<file path="src/rtl/mips_core_ctrl_exec.sv">
// rtl/mips_core_ctrl_exec.sv - single-cycle MIPS decoder, ALU, next-PC logic and PC register
// Optional feature macro: SLT_EN (decodes slt and drives slt_o; otherwise slt is an unknown op).
module mips_core_ctrl_exec #(
  parameter logic [31:0] RESET_PC = 32'h0000_3000,
  parameter int          IM_AW    = 10
) (
  input  logic             clk_i,
  input  logic             rst_n_i,
  input  logic [31:0]      ins_i,
  input  logic [31:0]      rs_data_i,
  input  logic [31:0]      rt_data_i,
  input  logic [31:0]      ext_imm_i,
  output logic [31:0]      pc_o,
  output logic [IM_AW-1:0] im_addr_o,
  output logic [31:0]      jal_pc_o,
  output logic [31:0]      alu_out_o,
  output logic [IM_AW-1:0] dm_addr_o,
  output logic [31:0]      slt_out_o,
  output logic             zero_o,
  output logic             overflow_o,
  output logic             mem_write_o,
  output logic             reg_write_o,
  output logic [1:0]       mem_to_reg_o,
  output logic [1:0]       reg_dst_o,
  output logic [1:0]       ext_op_o
);

  logic [31:0] pc_q, pc_d;
  logic [31:0] pc_plus4;
  logic [5:0]  op, funct;
  logic [1:0]  aluctr;
  logic        alu_src, branch, jump, jr;
  logic [31:0] alu_b, alu_res;

  assign op    = ins_i[31:26];
  assign funct = ins_i[5:0];

  always_comb begin
    reg_write_o  = 1'b0;
    mem_write_o  = 1'b0;
    mem_to_reg_o = 2'b00;
    reg_dst_o    = 2'b00;
    ext_op_o     = 2'b00;
    aluctr       = 2'b00;
    alu_src      = 1'b0;
    branch       = 1'b0;
    jump         = 1'b0;
    jr           = 1'b0;
    case (op)
      6'h00: begin
        case (funct)
          6'h21: begin reg_write_o = 1'b1; reg_dst_o = 2'b01; end
          6'h23: begin reg_write_o = 1'b1; reg_dst_o = 2'b01; aluctr = 2'b01; end
`ifdef SLT_EN
          6'h2A: begin
            reg_write_o  = 1'b1;
            reg_dst_o    = 2'b01;
            mem_to_reg_o = 2'b11;
            aluctr       = 2'b01;
          end
`endif
          6'h08: jr = 1'b1;
          default: ;
        endcase
      end
      6'h0D: begin reg_write_o = 1'b1; alu_src = 1'b1; aluctr = 2'b10; end
      6'h08: begin reg_write_o = 1'b1; alu_src = 1'b1; ext_op_o = 2'b01; aluctr = 2'b11; end
      6'h0F: begin reg_write_o = 1'b1; alu_src = 1'b1; ext_op_o = 2'b10; end
      6'h23: begin
        reg_write_o  = 1'b1;
        alu_src      = 1'b1;
        ext_op_o     = 2'b01;
        mem_to_reg_o = 2'b01;
      end
      6'h2B: begin mem_write_o = 1'b1; alu_src = 1'b1; ext_op_o = 2'b01; end
      6'h04: begin branch = 1'b1; aluctr = 2'b01; end
      6'h02: jump = 1'b1;
      6'h03: begin
        jump         = 1'b1;
        reg_write_o  = 1'b1;
        reg_dst_o    = 2'b10;
        mem_to_reg_o = 2'b10;
      end
      default: ;
    endcase
  end

  assign alu_b = alu_src ? ext_imm_i : rt_data_i;

  always_comb begin
    case (aluctr)
      2'b01:   alu_res = rs_data_i - alu_b;
      2'b10:   alu_res = rs_data_i | alu_b;
      default: alu_res = rs_data_i + alu_b;
    endcase
  end

  assign alu_out_o  = alu_res;
  assign dm_addr_o  = alu_res[IM_AW+1:2];
  assign zero_o     = (alu_res == 32'h0);
  // Signed overflow only matters for addi; plain add/sub wrap silently.
  assign overflow_o = (aluctr == 2'b11) && (rs_data_i[31] == alu_b[31]) &&
                      (alu_res[31] != rs_data_i[31]);

`ifdef SLT_EN
  assign slt_out_o = {31'h0, ($signed(rs_data_i) < $signed(alu_b))};
`else
  assign slt_out_o = 32'h0;
`endif

  assign pc_plus4 = pc_q + 32'd4;

  always_comb begin
    if (jr)
      pc_d = rs_data_i;
    else if (jump)
      pc_d = {pc_q[31:28], ins_i[25:0], 2'b00};
    else if (branch && zero_o)
      pc_d = pc_plus4 + {{14{ins_i[15]}}, ins_i[15:0], 2'b00};
    else
      pc_d = pc_plus4;
  end

  always_ff @(posedge clk_i or negedge rst_n_i) begin
    if (!rst_n_i) pc_q <= RESET_PC;
    else          pc_q <= pc_d;
  end

  assign pc_o      = pc_q;
  assign im_addr_o = pc_q[IM_AW+1:2];
  assign jal_pc_o  = pc_plus4;

endmodule

</file>
<file path="config.mk">
export PLATFORM = asap7
export DESIGN_NAME = mips_core_ctrl_exec
export DESIGN_NICKNAME = d
export VERILOG_FILES = /design/src/rtl/mips_core_ctrl_exec.sv
export SDC_FILE = /design/constraint.sdc
export NUM_CORES = 1
export LEC_CHECK = 0
export ABC_AREA = 1
export BUFFER_PORTS_ARGS = -buffer_cell BUFx2_ASAP7_75t_R
export CORE_MARGIN = 1.2
export CORE_UTILIZATION = 55
export CORNER = TC
export DETAILED_ROUTE_END_ITERATION = 10
export PLACE_DENSITY = 0.81
export SYNTH_ARGS = -nofsm -noshare
export SYNTH_HDL_FRONTEND = slang
export SYNTH_SLANG_ARGS = --single-unit
</file>
<file path="constraint.sdc">
# times in ps, capacitances in fF
create_clock -name clk_i -period 1580 [get_ports clk_i]
set_input_delay 79 -clock clk_i [delete_from_list [all_inputs] [get_ports clk_i]]
set_output_delay 79 -clock clk_i [all_outputs]
set_load 0.5 [all_outputs]
</file>
# After elaboration in Yosys (flattened, before gate mapping)
# Index checks and enable logic that the tools add are counted.
# totals
inputBits	130
out_inout_bits	158
elab_cells	53
regBits	32
# classes
eq_ne	17
reduce_logical	10
n_bitwise	1
n_mux	19
addsub	4
# op_table
cell	n
$mux W32	4
$add A32 B32 Y32	2
$pmux W32 S2	1
$add A32 B3 Y32 const B	1
$logic_not A32 Y1	1
$or A32 B32 Y32	1
$sub A32 B32 Y32	1
$eq A6 B4 Y1 const B	4
$eq A6 B6 Y1 const B	4
$eq A6 B2 Y1 const B	2
$pmux W2 S2	3
$reduce_or A5 Y1	2
$mux W1	9
$pmux W2 S4	1
$eq A6 B3 Y1 const B	1
$logic_not A6 Y1	1
$eq A2 B2 Y1 const B	2
$reduce_or A2 Y1	2
$logic_and A1 B1 Y1	3
$reduce_or A3 Y1	1
$eq A2 B1 Y1 const B	1
$ne A2 B1 Y1 const B	1
$pmux W1 S2	1
$eq A1 B1 Y1	1
$ne A1 B1 Y1	1

# Longest topological paths before layout
# logic_depth
ltp_word	11
ltp_mapped	36
mapped_depth_nobuf	34

# Worst setup path before layout
# Ideal clock, no wire load.
# synth_path
kind	input to register
start	input port ins_i[31]
end	register pc_q[23], in the netlist pc_o[23]
path_stages	31
required_time_ps	1553.0
arrival_ps	747.0
setup_time_ps	27.0
slack_ps	806.0
path_buffers	2
path_cell_list	INVx1 > NOR2x1 > INVx1 > NOR2x1 > NOR2x2 > NAND2x2 > BUFx6f > OAI21x1 > NOR2x1 > NAND2x1 > NOR2x1 > NAND2x1 > OAI21x1 > NAND2x1 > AND2x2 > OAI21x1 > NAND2x1 > NOR2x1 > NAND2x1 > NOR2x1 > NOR2x1 > NAND3x1 > NAND2x1 > AOI21x1 > NAND3x1 > NOR2x1 > NAND3x2 > AND2x4 > BUFx6f > NAND2x1 > AOI22x1
# synth_via
elab_chain_len	11
word_cells_on_any_way	28
cone_classes	add/sub (2); eq/ne (10); mux (10); bitwise (1); reduce/logical (5)
# synth_rtl
item	line	text
from (decl)	9	input logic [31:0] ins_i,
$eq A6 B6 Y1 / $eq A6 B4 Y1 (equally long branches)	49	case (op)
$reduce_or A5 Y1 (no line)	n/a	
$mux W1	49	
$mux W32	88	assign alu_b = alu_src ? ext_imm_i : rt_data_i;
$add A32 B32 Y32, or another cell as far along	94	default: alu_res = rs_data_i + alu_b;
$pmux W32 S2	91	case (aluctr)
$logic_not A32 Y1	100	assign zero_o = (alu_res == 32'h0);
$logic_and A1 B1 Y1	118	else if (branch && zero_o)
$mux W32	118	
$mux W32	116	else if (jump)
$mux W32 (*)	114	if (jr)
named net pc_d[23]	28	logic [31:0] pc_q, pc_d;
to (signal assigned)	126	else pc_q <= pc_d;
to (decl)	28	
# Mark *: on every way through the listed nets, which the timed path passes. The rest lies on a longest branch. The select of a mux whose other input is x is not followed.
# A chain may end at the register's enable or synchronous reset.

# Worst setup path after layout
# layout_path
start	input port ins_i[26]
end	register pc_q[29], in the netlist pc_o[29]
# layout_via
elab_chain_len	11
word_cells_on_any_way	29
cone_classes	add/sub (2); eq/ne (11); mux (10); bitwise (1); reduce/logical (5)
# layout_rtl
item	line
$eq A6 B6 Y1 / $eq A6 B4 Y1 (equally long branches)	49
$reduce_or A5 Y1 (no line)	n/a
$mux W1	49
$mux W32	88
$add A32 B32 Y32, or another cell as far along	94
$pmux W32 S2	91
$logic_not A32 Y1	100
$logic_and A1 B1 Y1	118
$mux W32	118
$mux W32	116
$mux W32	114
# Parallel ways exist; a longest one is shown, timed or not. The select of a mux whose other input is x is not followed.

==> flow_summary.ini <==
[floorplanning]
die_w_um = 20.5
fp-row-count = 66
initial_core_util_pct = 56.0
die_h_um = 20.5
core-area_um2 = 321
dieArea_um2 = 420
io_pins = 288

[timing]
fmaxAchievable_mhz = 985
whs_ps = 43.3
fin_skew_ps = 4.37
min_period_ps = 1016
finalCritPeriodShare_pct = 64.3
drv_slew = 0
worstMarginPinSlew_ps = 240
rsz0062_at_grt = false
relSlewSlack_pct = 24.9
hold_viol_final = 0
setup_viol = 0
setup_tns_ps = 0

[layout]
nNetsFinal = 2137
fin_cells = 2134
drive_above_1_share_pct = 26.6
layout.area.seq_um2 = 12.1
largest_reg_flops = 32
areaGrowthSynthToFinish_pct = 10.1
fillers = 1895
diodes = 0
multi_input_comb_area_um2 = 148

[pwr]
peakVddDrop_v = 0.000686
clkPwrFrac_pct = 6.1
leakagePower_nw = 149
combinationalPowerShare_pct = 81.8
power.density_nw_per_um2 = 1550
switching_share_pct = 50.4
p_sw_w = 0.000155
power.internal_w = 0.000152
seqPwrFrac_pct = 12.1

[clock_network]
clkTransAtPathRegs_ps = 23
cts_tree = done
root_buffer = BUFx4
clockBufferDepth = 2
clock_sink_count = 32
htree_levels = 2
cts_resized = 0
postCtsSetupBuffers = 0
ctsHoldBuffers = 0
clock_latency_ps = 57
cts_buffers = 5

[drt]
wl_mm = 4.91
antenna_left = 0
drc_errors = 0
drt_first_pass_iters = 4
routed-via-count = 15600
routedWlPerCell_um = 2.30
m2_length_mm = 1.62
route.m4.wl_um = 689
wl_m3_mm = 2.41
initialDrtViolationCount = 245
vias_per_cell = 7.33

[grt]
grt_overflow = 0
grtUsagem3_pct = 29.3
first_global_vias = 14600
grt_start_max_net_pins = 46
gr-usage-m2_pct = 30.7
grt_first_pass_wirelength_mm = 7.48
grt-busiest-layer = M2
grt_util_m4_pct = 4.22
grtUsageTotal_pct = 14.0

[setup_path]
r2r_cells = 29
cp_data_required_time_ps = 1618
crit_arrival_ps = 1054
crit_type = input port to flip-flop
r2r-start = pc_o[2]
crit_slowest_cell = NOR2x2
worstReg2RegEnd = pc_o[30]
worstPathMaxFanout = 34
cp-start-kind = input port
rrSetupSlack_ps = 747
slowest_delay_ps = 96
endpoint = pc_o[29]
startpoint = ins_i[26]
crit_path_end_kind = flip-flop
cpMostUsedCell = NAND2x1

[yosys]
synth_area_um2 = 180
async_flop_share_pct = 100
synth_fa_ha_area_share_pct = 0.785
yosysUniqueCellTypes = 37
synth_ff_type = DFFASRHQNx1
synth_comb_area_leader = simple AND/OR/NAND/NOR gates
synth_top_cells_by_count = 258 x INVx1, 250 x NAND2x1, 222 x NOR2x1
synth_area_leader_cell = AOI21x1
netlist.area_leader.share_pct = 14.1
ys_top_cells_by_area = AOI21x1 14%, OAI21x1 13%, NAND2x1 12%
ys_seq_area_share_pct = 6.73
yosys_warnings = 1
synth-xor-area-share_pct = 7.92
synth-compound-area-share_pct = 34.0
synth.most_common_cell = INVx1
synth-seq-cells = 32
postSynthAreaPerCell_um2 = 0.101
netlist_instances = 1776
synth-simple-area-share_pct = 39.2

[worst_hold_path]
hold_class = input port to asynchronous set/reset pin

[flow_run]
drv_cap = 0

[place]
place_hpwl_mm = 4.33
placed_cells = 2127
io_buffers = 255
place.gp.congestion = 0.637

[status]
outcome = finished clean
-- cell families after synthesis --
family | count (synthesis)
flip-flops | 32
buffers and inverters | 375
AO/OA/AOI/OAI | 554
AND/OR/NAND/NOR | 716
adder cells (fa/ha/maj) | 8
XOR/XNOR | 89
other | 2
-- cells in the final DEF (no fill, tap or decap), types with 5 or more instances in the layout --
cell / instances
NOR3x1: 22
AOI21x1: 218
NOR2x1: 222
BUFx3: 6
TIELOx1: 32
NAND2x2: 20
FAx1: 5
NAND3x1: 46
AND4x1: 5
XNOR2x2: 6
DFFASRHQNx1: 32
AND3x1: 26
XOR2x2: 83
TIEHIx1: 32
OR3x1: 15
BUFx4: 5
INVx2: 11
OAI21x1: 195
AO21x1: 100
OA21x2: 36
OR2x2: 7
INVx1: 257
NAND2x1: 250
NOR2x2: 22
AND2x2: 72
BUFx2: 255
-- routing by layer --
layer  up-vias  part of all wire (%)
M1        6027                     -
M2        8278                    33
M3        1165                    49
M4         173                    14
M5           0                   4.0
M6           0                     0
M7           -                     0
-- power by group through the flow --
stage	Combinational (W)	Sequential, W	Clock, W
after floorplan	0.000203	0.0000357	0
after global placement	0.000248	0.0000375	0
after detailed placement	0.000251	0.0000375	0
after CTS	0.000252	0.0000371	0.0000187
after global routing	0.000264	0.0000376	0.0000196
final	0.000251	0.0000372	0.0000188
-- through the flow --
step | power [W] | setup WS, ps | instance area, um^2 | utilization (%)
6_report | 0.000307 | 564 | 198 | 61.7
5_1_grt | 0.000321 | 531 | 198 | 61.7
4_1_cts | 0.000308 | 590 | 198 | 61.7
3_5_place_dp | 0.000289 | 524 | 198 | 61.4
3_3_place_gp | 0.000286 | 546 | 198 | 61.4
2_1_floorplan | 0.000238 | 806 | 183 | -
-- worst min-delay path by stage --
stage                         start        to  slack [ps]  cells past startpoint
after floorplan             rst_n_i  pc_o[12]          52                      0
after global routing      ins_i[25]  pc_o[27]          44                      3
after CTS                 ins_i[25]  pc_o[27]          45                      3
final                       rst_n_i   pc_o[5]          43                      1
after detailed placement    pc_o[1]   pc_o[1]          75                      2
after global placement      pc_o[1]   pc_o[1]          74                      2
-- cell type report --
cell class / count / share of cell area [%]
clock buffer: 7 / 0.434
inverter: 271 / 6.10
tie: 64 / 1.41
timing repair buffer: 261 / 9.64
multi-input combinational: 1367 / 74.4
sequential: 32 / 6.12
tap: 132 / 1.94
-- worst max-delay path, delay by kind of cell --
family                    cells  cell delay, ps
and+or+nand+nor              21             643
buffers and inverters         3             102
xor gates and xnor gates      1              34
AOI/OAI and AO/OA             7             163
Power figures use the tool's default switching activity.
